`src/rtl/dma_pkg.sv`:
```
// rtl/dma_pkg.sv - shared types and constants for the DMA priority resolver
package dma_pkg;

  localparam int NCH = 4;

  localparam int CMD_DISABLE   = 2;
  localparam int CMD_ROTATE    = 4;
  localparam int CMD_DREQ_LOW  = 6;
  localparam int CMD_DACK_HIGH = 7;

  typedef enum logic [1:0] {
    IDLE,
    REQ,
    GRANT
  } prState_t;

  function automatic logic [3:0] onehot4(input logic [1:0] ch);
    onehot4 = 4'b0001 << ch;
  endfunction

endpackage

```
`src/rtl/dma_prio_picker.sv`:
```
// rtl/dma_prio_picker.sv - combinational picker; scans hi, hi+1, hi+2, hi+3 (mod 4)
module dma_prio_picker (
  input  logic [3:0] req,
  input  logic [1:0] hi,
  output logic       found,
  output logic [1:0] ch
);

  logic [1:0] idx;

  // Scan from lowest to highest priority so the highest-priority hit is written last.
  always_comb begin
    found = 1'b0;
    ch    = hi;
    idx   = hi;
    for (int i = 3; i >= 0; i--) begin
      idx = hi + 2'(i);
      if (req[idx]) begin
        found = 1'b1;
        ch    = idx;
      end
    end
  end

endmodule

```
`src/rtl/dma_priority_resolver.sv`:
```
// rtl/dma_priority_resolver.sv - 8237A-style channel arbitration and HRQ/HLDA/DACK handshake
module dma_priority_resolver
  import dma_pkg::*;
#(
  parameter int NCH = 4
) (
  input  logic           CLK,
  input  logic           RESET,
  input  logic [NCH-1:0] DREQ,
  input  logic [7:0]     commandReg,
  input  logic [7:0]     requestReg,
  input  logic [7:0]     maskReg,
  input  logic           HLDA,
  input  logic           svcDone,
  output logic           HRQ,
  output logic [NCH-1:0] DACK,
  output logic           grantValid,
  output logic [1:0]     grantCh,
  output logic [NCH-1:0] swReqClr
);

  prState_t state, state_nxt;

  logic [NCH-1:0] dreq_q;
  logic [NCH-1:0] sreq;
  logic [NCH-1:0] ereq;
  logic [NCH-1:0] dack_int;
  logic [1:0]     hi;
  logic [1:0]     hi_eff;
  logic [1:0]     win_ch;
  logic           win_found;
  logic           take_grant;
  logic           svc_end;
  logic           disabled;

  assign sreq     = dreq_q ^ {NCH{commandReg[CMD_DREQ_LOW]}};
  assign ereq     = (sreq & ~maskReg[NCH-1:0]) | requestReg[NCH-1:0];
  assign hi_eff   = commandReg[CMD_ROTATE] ? hi : 2'd0;
  assign disabled = commandReg[CMD_DISABLE];

  dma_prio_picker u_picker (
    .req   (ereq),
    .hi    (hi_eff),
    .found (win_found),
    .ch    (win_ch)
  );

  always_ff @(posedge CLK) begin
    if (RESET) begin
      state <= IDLE;
    end else begin
      state <= state_nxt;
    end
  end

  // svcDone takes precedence over an HLDA drop in the same cycle.
  always_comb begin
    state_nxt  = state;
    take_grant = 1'b0;
    svc_end    = 1'b0;
    case (state)
      IDLE: begin
        if (win_found && !disabled) state_nxt = REQ;
      end
      REQ: begin
        if (!win_found || disabled) begin
          state_nxt = IDLE;
        end else if (HLDA) begin
          state_nxt  = GRANT;
          take_grant = 1'b1;
        end
      end
      GRANT: begin
        if (svcDone) begin
          state_nxt = IDLE;
          svc_end   = 1'b1;
        end else if (!HLDA) begin
          state_nxt = IDLE;
        end
      end
      default: state_nxt = IDLE;
    endcase
  end

  always_ff @(posedge CLK) begin
    if (RESET) begin
      dreq_q   <= '0;
      hi       <= 2'd0;
      grantCh  <= 2'd0;
      swReqClr <= '0;
    end else begin
      dreq_q <= DREQ;
      if (take_grant) grantCh <= win_ch;
      if (svc_end) hi <= grantCh + 2'd1;
      swReqClr <= (svc_end && requestReg[grantCh]) ? onehot4(grantCh) : '0;
    end
  end

  assign HRQ        = (state != IDLE);
  assign grantValid = (state == GRANT);
  assign dack_int   = grantValid ? onehot4(grantCh) : '0;
  assign DACK       = dack_int ^ {NCH{~commandReg[CMD_DACK_HIGH]}};

  logic unused_cfg;
  assign unused_cfg = ^{commandReg[5], commandReg[3], commandReg[1:0],
                        requestReg[7:4], maskReg[7:4]};

endmodule

```
`config.mk`:
```
export PLATFORM = asap7
export DESIGN_NAME = dma_priority_resolver
export DESIGN_NICKNAME = d
export VERILOG_FILES = /design/src/rtl/dma_pkg.sv /design/src/rtl/dma_prio_picker.sv /design/src/rtl/dma_priority_resolver.sv
export SDC_FILE = /design/constraint.sdc
export NUM_CORES = 1
export LEC_CHECK = 0
export BUFFER_PORTS_ARGS = -buffer_cell BUFx2_ASAP7_75t_R
export CAP_MARGIN = 30
export CORE_UTILIZATION = 50
export CORNER = WC
export CTS_CLUSTER_DIAMETER = 10
export DETAILED_ROUTE_END_ITERATION = 8
export PLACE_DENSITY = 0.83
export SETUP_SLACK_MARGIN = 40.0
export SYNTH_ARGS = -nofsm -noshare
export SYNTH_HDL_FRONTEND = slang
export SYNTH_SLANG_ARGS = --single-unit
```
`constraint.sdc`:
```
# times in ps, capacitances in fF
create_clock -name CLK -period 422 [get_ports CLK]
set_input_delay 21.1 -clock CLK [delete_from_list [all_inputs] [get_ports CLK]]
set_output_delay 21.1 -clock CLK [all_outputs]
set_load 5 [all_outputs]
```
==> results of run 1 <==
-- logic make-up after synthesis --
family                    count (synthesis)  share of synthesized area
and+or+nand+nor                          39                      0.255
buffers and inverters                    24                     0.0828
AOI/OAI and AO/OA                        36                      0.278
xor gates and xnor gates                 10                      0.111
DFF                                      14                      0.273
-- path summary, 6_finish.rpt --
kind | start | endpoint | depth (start not counted)
max | hi[0] | grantCh[0] | 6
max reg2reg | hi[0] | grantCh[0] | 6
min reg2reg | grantCh[0] | swReqClr[2] | 1
min | svcDone | state[1] | 3
-- metal layers --
metal / wire, um / GRT usage / vias up
M6: 0 / 0 / 0
M2: 116 / 0.135 / 701
M3: 168 / 0.157 / 80
M7: 0 / 0 / -
M4: 33 / 0.0333 / 18
M1: - / - / 531
M5: 16 / 0.0281 / 0
-- metrics by stage --
| step | cells | power, mW |
|---|---|---|
| after floorplan | 123 | 0.0469 |
| after global routing | 214 | 0.0747 |
| final | 214 | 0.0729 |
| after global placement | 188 | 0.0519 |
| after detailed placement | 188 | 0.0521 |
| after CTS | 209 | 0.0720 |
-- what timing repair did --
item | CTS | global route
hold buffers | 10 | 0
pin swaps | 6 | 5
endpoints found under the hold margin | 9 | 0
setup buffers | 7 | 5
setup endpoints to repair | 5 | 6
gates resized for setup | 3 | 7
-- layout make-up --
| type | instances | area, um^2 | area share |
|---|---|---|---|
| well taps | 38 | 1.11 | 0.0547 |
| clock buffers | 4 | 0.335 | 0.0165 |
| flip-flops and latches | 14 | 4.10 | 0.202 |
| inverters | 18 | 0.831 | 0.0410 |
| repair buffers | 55 | 4.20 | 0.207 |
| multi-input cells | 85 | 9.70 | 0.478 |
-- sequential cells by signal, summed over array words and instances (netlist names) --
register	cells
swReqClr	4
state	2
dreq_q	4
grantCh	2
hi	2
-- layout by cell type, fill, tap and decap left out, types with 4 or more instances in the layout --
cell,instances
AND2x2,9
AND3x1,6
AND4x1,5
AO21x1,10
AO221x1,5
BUFx2,53
DFFHQNx1,13
INVx1,15
NAND2x1,7
OA211x2,6
OR4x1,4
XNOR2x1,4
-- worst max-delay path, stage by stage (launching register included) --
cell      delay, ps
DFFHQNx1        106
XOR2x2           57
AO221x1          43
OA211x2          52
AO32x1           55
OA211x2          54
OA31x2           38
-- power by group through the flow --
stage | Combinational, mW | Clock (mW) | Sequential [mW]
6_report | 0.0217 | 0.0189 | 0.0323
5_1_grt | 0.0225 | 0.0199 | 0.0323
4_1_cts | 0.0207 | 0.0190 | 0.0323
3_5_place_dp | 0.0186 | 0 | 0.0336
3_3_place_gp | 0.0183 | 0 | 0.0336
2_1_floorplan | 0.0136 | 0 | 0.0333
==> out/qor.csv, run 1 <==
metric,value,unit
skew,4.86,ps
period_needed,404,ps
cts_tree,built,
die_w,7.47,um
max_slew_margin,0.725,
ir_worst_vdd,2.33,mV
core,27.7,um^2
grt_pass1_vias,1336,
final.fill_count,150,
area_growth,35.5,%
rows,19,
worstPathRequired,485,ps
tightest_slew,88.0,ps
worstSetupStartpointType,flip-flop,
hpwl,245,um
final-setup-viol-count,0,
p_sw,21.1,uW
syn_area_per_cell,0.122,um^2
synth_nets,155,
insertedDiodeCount,0,
async_flop_share,0,
gr-total-overflow,0,
post-place-ws,14.4,ps
clk_path_buf_depth,2,
vias_per_cell,6.21,
io_pins,44,
syn_inst,123,
dr.pass1.iters,3,
place_area,18.0,um^2
yosysMostFrequentCell,INVx1,
max-cap-violations,0,
final_area,20.3,um^2
max_freq,2480,MHz
ys_top_cells_by_count,"18 x INVx1, 14 x DFFHQNx1, 10 x AND2x2, 10 x AO21x1, 7 x NAND2x1",
finish.utilization,0.732,
arrival,467,ps
synth_area,15.0,um^2
start_util,0.540,
p_seq_frac,0.443,
h-tree-depth,1,
combPwrFrac,0.298,
yosysUniqueCellTypes,27,
track_usage,0.0726,
grt_pass1_wl,543,um
drv_slew,0,
r2r_setup_slack,18,ps
p_int,51.6,uW
fin_crit_sh,0.957,
wirelength,334,um
clk_latency,61,ps
route.detailed.drc,0,
fin_setup_tns,0,ps
numPortBuffers,31,
grt_max_degree,15,
fin_ws,18.3,ps
drt-wirelength-per-cell,1.56,um
dieArea,55.8,um^2
clkPwrFrac,0.259,
clkTransAtPathRegs,39,ps
synthTopCellsByArea,"DFFHQNx1 27%, AND2x2 5.8%, AO21x1 5.8%",
clock-root-buffer,BUFx2,
synth_ff_type,DFFHQNx1,
clkSinkCount,14,
cts_made_buffers,3,
nets,209,
finalHoldViolations,0,
outcome,finished clean,
crit_type,reg2reg,
fp.dieH,7.47,um
path_max_fanout,4,
yosys.area.top_type,DFFHQNx1,
ys.warnings.count,1,
p_leak,250,nW
ant_nets,0,
swShare,0.289,
end_kind,flip-flop,
power_density,3600,mW/mm^2
yosysTopAreaCellShare,0.273,
gp_congestion,0.501,
seq_area_frac_synth,0.273,
hold_class,in2reg,
drive_gt1_frac,0.517,
ys_seq_elements,14,
drtIter0Drc,41,
rsz0062_at_grt,true,
via_count,1330,
hold_ws,4.71,ps
(Power assumes the default switching activity.)
==> inputs of run 2 (changes only) <==
--- a/config.mk
+++ b/config.mk
@@ -5,14 +5,14 @@
 export SDC_FILE = /design/constraint.sdc
 export NUM_CORES = 1
 export LEC_CHECK = 0
+export ABC_AREA = 1
 export BUFFER_PORTS_ARGS = -buffer_cell BUFx2_ASAP7_75t_R
 export CAP_MARGIN = 30
 export CORE_UTILIZATION = 50
 export CORNER = WC
 export CTS_CLUSTER_DIAMETER = 10
 export DETAILED_ROUTE_END_ITERATION = 8
-export PLACE_DENSITY = 0.83
-export SETUP_SLACK_MARGIN = 40.0
+export PLACE_DENSITY = 0.8
 export SYNTH_ARGS = -nofsm -noshare
 export SYNTH_HDL_FRONTEND = slang
 export SYNTH_SLANG_ARGS = --single-unit
==> out/qor.csv, run 2 <==
metric,value,unit
tightest_slew,110,ps
route.detailed.drc,0,
cts.repair.resized,0,
mostFrequentLayoutCell,BUFx2,
clkSinkCount,14,
gr-total-overflow,0,
reg2reg_to,grantCh[0],
layout_common_cells,"40 x BUFx2, 30 x INVx1, 18 x AOI21x1",
gp_congestion,0.488,
numPortBuffers,31,
insertedDiodeCount,0,
arrival,434,ps
rows,22,
fin_crit_sh,0.926,
reg2reg_depth,10,
drv_slew,0,
synth_area,18.4,um^2
yosysMostFrequentCell,INVx1,
grt_max_degree,10,
max-cap-violations,0,
syn_area_per_cell,0.110,um^2
area_growth,19.0,%
ant_nets,0,
clkTransAtPathRegs,39,ps
crit_type,reg2reg,
postCtsSetupBuffers,0,
nets,235,
synth_ff_type,DFFHQNx1,
clk_latency,63,ps
holdPathStages,3,
worstPathRequired,465,ps
yosys.area.top_type,DFFHQNx1,
hold_end,dreq_q[0],
ys_top_cells_by_count,"30 x INVx1, 18 x AOI21x1, 17 x NAND2x1, 17 x NOR2x1, 16 x OAI21x1",
start_util,0.516,
worstSetupStartpointType,flip-flop,
via_count,1378,
drtIter0Drc,13,
wl_m2,120,um
max_slew_margin,0.655,
dieArea,64.9,um^2
track_usage,0.0671,
h-tree-depth,1,
dr_wl_m4,32,um
end_kind,flip-flop,
yosysTopAreaCellShare,0.222,
reg2reg_from,dreq_q[1],
rsz0062_at_grt,false,
finalHoldViolations,0,
cts_tree,built,
hold_start,DREQ[0],
hpwl,284,um
core,35.6,um^2
clock-root-buffer,BUFx2,
grt_pass1_wl,573,um
r2r_setup_slack,31,ps
clk_path_buf_depth,2,
ys.warnings.count,1,
dr_wl_m3,159,um
yosysUniqueCellTypes,25,
outcome,finished clean,
total_power,76.1,uW
wirelength,326,um
dr.pass1.iters,2,
path_max_fanout,3,
final.fill_count,206,
async_flop_share,0,
final-setup-viol-count,0,
io_pins,44,
die_w,8.06,um
skew,4.61,ps
syn_inst,167,
seq_area_frac_synth,0.222,
ir_worst_vdd,1.42,mV
synthTopCellsByArea,"DFFHQNx1 22%, AOI21x1 11%, OAI21x1 10%",
max_freq,2560,MHz
power_density,3480,mW/mm^2
synth_nets,199,
hold_class,in2reg,
fp.dieH,8.06,um
drt-wirelength-per-cell,1.33,um
cts_made_buffers,3,
vias_per_cell,5.60,
ys_seq_elements,14,
p_leak,255,nW
reg_top3,"dreq_q: 4 flops, swReqClr: 4 flops",
period_needed,391,ps
grt_pass1_vias,1398,
drive_gt1_frac,0.366,
fin_setup_tns,0,ps
-- run 2: cell type report --
cell class / count / area [um^2] / area share
inverters: 36 / 1.79 / 0.0821
well taps: 44 / 1.28 / 0.0587
flip-flops and latches: 14 / 4.08 / 0.187
repair buffers: 37 / 2.70 / 0.123
multi-input cells: 111 / 11.6 / 0.533
clock buffers: 4 / 0.335 / 0.0154
-- run 2: worst max-delay path: stages, from the launching register on --
cell and delay (ps):
DFFHQNx1 91, INVx1 31, NAND2x1 25, AOI21x1 40, NOR2x1 33, OAI21x1 36
AND2x2 40, AOI21x1 15, OAI21x1 21, NAND2x1 19, AOI21x1 18
-- run 2: metrics by stage --
step                hold slack (ps)  instance area, um^2  worst slack [ps]   util  std cells
global placement               43.3                 21.1              38.7  0.592        236
floorplan                      12.4                 18.4              45.1      -        167
CTS                            8.45                 21.8              28.7  0.613        246
global route                   5.59                 21.8              13.0  0.613        246
finish                         9.98                 21.8              31.3  0.613        246
detailed placement             44.9                 21.1              33.6  0.592        236
-- run 2: worst max path at each step --
stage                from          to  slack (ps)  cells after the start
5_1_grt         dreq_q[1]  grantCh[0]          13                     10
2_1_floorplan       hi[0]  grantCh[0]          45                     10
6_report        dreq_q[1]  grantCh[0]          31                     10
4_1_cts        grantCh[0]     DACK[2]          29                      5
3_3_place_gp        hi[0]  grantCh[0]          39                     10
3_5_place_dp    dreq_q[1]  grantCh[0]          34                     10
-- run 2: cells by family (layout without fill, tap and decap cells) --
| logic type | count (synthesis) | in the layout | share of synthesized area |
|---|---|---|---|
| xor gates and xnor gates | 6 | 6 | 0.0524 |
| DFF | 14 | 14 | 0.222 |
| and+or+nand+nor | 57 | 57 | 0.289 |
| AOI/OAI and AO/OA | 48 | 48 | 0.293 |
| buffers and inverters | 42 | 77 | 0.143 |
-- run 2: what timing repair did --
action                                 4_1_cts  5_1_grt
endpoints found under the hold margin        6        0
hold buffers                                 6        0
setup endpoints to repair                    0        0
-- run 2: routing by layer --
metal | share of wire | vias up | GRT usage
M7 | 0 | - | 0
M6 | 0 | 0 | 0
M5 | 0.040 | 0 | 0.0192
M4 | 0.098 | 19 | 0.0359
M3 | 0.49 | 65 | 0.137
M2 | 0.37 | 705 | 0.134
M1 | - | 589 | -
-- run 2: report_power, final --
group | internal (mW) | switching [mW]
registers | 0.0317 | 0.00113
logic | 0.0104 | 0.0136
clock network | 0.00903 | 0.00992
total | 0.0511 | 0.0247
==> inputs of run 3 (changes only) <==
--- a/config.mk
+++ b/config.mk
@@ -5,14 +5,14 @@
 export SDC_FILE = /design/constraint.sdc
 export NUM_CORES = 1
 export LEC_CHECK = 0
-export ABC_AREA = 1
+export ABC_AREA = 0
 export BUFFER_PORTS_ARGS = -buffer_cell BUFx2_ASAP7_75t_R
 export CAP_MARGIN = 30
 export CORE_UTILIZATION = 50
 export CORNER = WC
 export CTS_CLUSTER_DIAMETER = 10
 export DETAILED_ROUTE_END_ITERATION = 8
-export PLACE_DENSITY = 0.8
+export PLACE_DENSITY = 0.83
 export SYNTH_ARGS = -nofsm -noshare
 export SYNTH_HDL_FRONTEND = slang
 export SYNTH_SLANG_ARGS = --single-unit
==> out/qor.csv, run 3 (synthesized netlist as in run 1, its figures left out) <==
metric,value,unit
worst_path_most_repeated_cell,OA211x2,
nets,198,
via_count,1282,
grt_pass1_vias,1231,
outcome,finished clean,
clk_path_buf_depth,2,
cts.repair.resized,0,
fin_crit_sh,0.972,
drt-wirelength-per-cell,1.49,um
clock-root-buffer,BUFx2,
tightest_slew,86.9,ps
grt_max_degree,15,
r2r_setup_slack,12,ps
reg2reg_from,hi[0],
drv_slew,0,
reg2reg_to,grantCh[0],
wirelength,303,um
cts_tree,built,
finish.utilization,0.692,
clk_latency,63,ps
finalHoldViolations,0,
track_usage,0.0677,
cp-startpoint,hi[0],
hold_class,in2reg,
final-setup-viol-count,0,
drive_gt1_frac,0.461,
max_freq,2440,MHz
clkTransAtPathRegs,41,ps
dr.pass1.iters,2,
route.detailed.drc,0,
skew,5.56,ps
hold_ws,3.60,ps
die_w,7.47,um
clkSinkCount,14,
max-cap-violations,0,
max_slew_margin,0.729,
crit_type,reg2reg,
dr_wl_m4,36,um
insertedDiodeCount,0,
period_needed,410,ps
gp_congestion,0.492,
wl_m2,89,um
end_kind,flip-flop,
ant_nets,0,
power_density,3720,mW/mm^2
vias_per_cell,6.32,
arrival,476,ps
worstPathRequired,488,ps
worstSetupStartpointType,flip-flop,
p_leak,225,nW
rsz0062_at_grt,false,
mostFrequentLayoutCell,BUFx2,
fin_setup_tns,0,ps
ir_worst_vdd,2.37,mV
layout_common_cells,"47 x BUFx2, 18 x INVx1, 14 x DFFHQNx1",
gr-total-overflow,0,
grt_pass1_wl,505,um
reg2reg_depth,6,
critPathSlowestCell,DFFHQNx1,
max_stage_delay,107,ps
cts_made_buffers,3,
numPortBuffers,31,
total_power,71.2,uW
fp.dieH,7.47,um
dr_wl_m3,161,um
dieArea,55.8,um^2
crit_chain,"XOR2x2, AO221x1, OA211x2, AO32x1, OA211x2, OA31x2",
hpwl,256,um
h-tree-depth,1,
reg_top3,"dreq_q: 4 flops, swReqClr: 4 flops",
start_util,0.540,
drtIter0Drc,73,
endpoint,grantCh[0],
area_growth,28.1,%
core,27.7,um^2
io_pins,44,
path_max_fanout,5,
rows,19,
run 3: changes by cell type in the layout (fill, tap and decap cells not counted), sizes merged, moves of 8 or more:
cell   delta
NOR2     -17
AO21      +8
NAND2    -10
AOI21    -15
OAI21    -14
INV      -18
run 3: worst min path at each step:
stage | from | endpoint | slack (ps) | depth (start not counted)
2_1_floorplan | RESET | state[1] | 12 | 1
3_3_place_gp | RESET | state[1] | 50 | 2
3_5_place_dp | RESET | state[1] | 54 | 2
4_1_cts | RESET | state[1] | 3 | 3
5_1_grt | RESET | state[1] | 0.6 | 3
6_report | RESET | state[1] | 4 | 3
run 3: stage by stage:
stage / worst slack [ps] / cell area [um^2] / std cells
after floorplan: 29.3 / 15.0 / 123
after global placement: 19.4 / 18.1 / 189
after detailed placement: 16.4 / 18.1 / 189
after CTS: 5.48 / 19.1 / 202
after global routing: 0.112 / 19.2 / 203
final: 11.7 / 19.2 / 203
run 3: report_power, final:
part	switching [mW]	total [mW]	leakage, nW	internal, mW
clock network	0.00992	0.0190	4.71	0.00904
logic	0.0100	0.0200	183	0.00978
registers	0.000696	0.0322	37.0	0.0315
total	0.0207	0.0712	225	0.0503
run 3: final cells by class:
type,count,area (um^2)
flip-flops and latches,14,4.08
fillers,139,8.54
multi-input cells,85,9.64
inverters,18,0.787
clock buffers,4,0.335
well taps,38,1.11
repair buffers,44,3.21
run 3: worst max-delay path, delay by kind of cell (launching register included):
family / cells / cell delay [ps]
compound gates: 5 / 244
flops: 1 / 107
xor+xnor: 1 / 61
run 3: repair_timing:
item,CTS,global route
hold buffers,9,0
endpoints found under the hold margin,9,0
endpoints found under the setup margin,0,3
setup buffers,0,1
run 3: layer usage:
layer | vias to the layer above | track usage | part of all wire
M1 | 509 | - | -
M2 | 648 | 0.122 | 0.29
M3 | 100 | 0.154 | 0.53
M4 | 25 | 0.0261 | 0.12
M5 | 0 | 0.0237 | 0.053
M6 | 0 | 0 | 0
M7 | - | 0 | 0
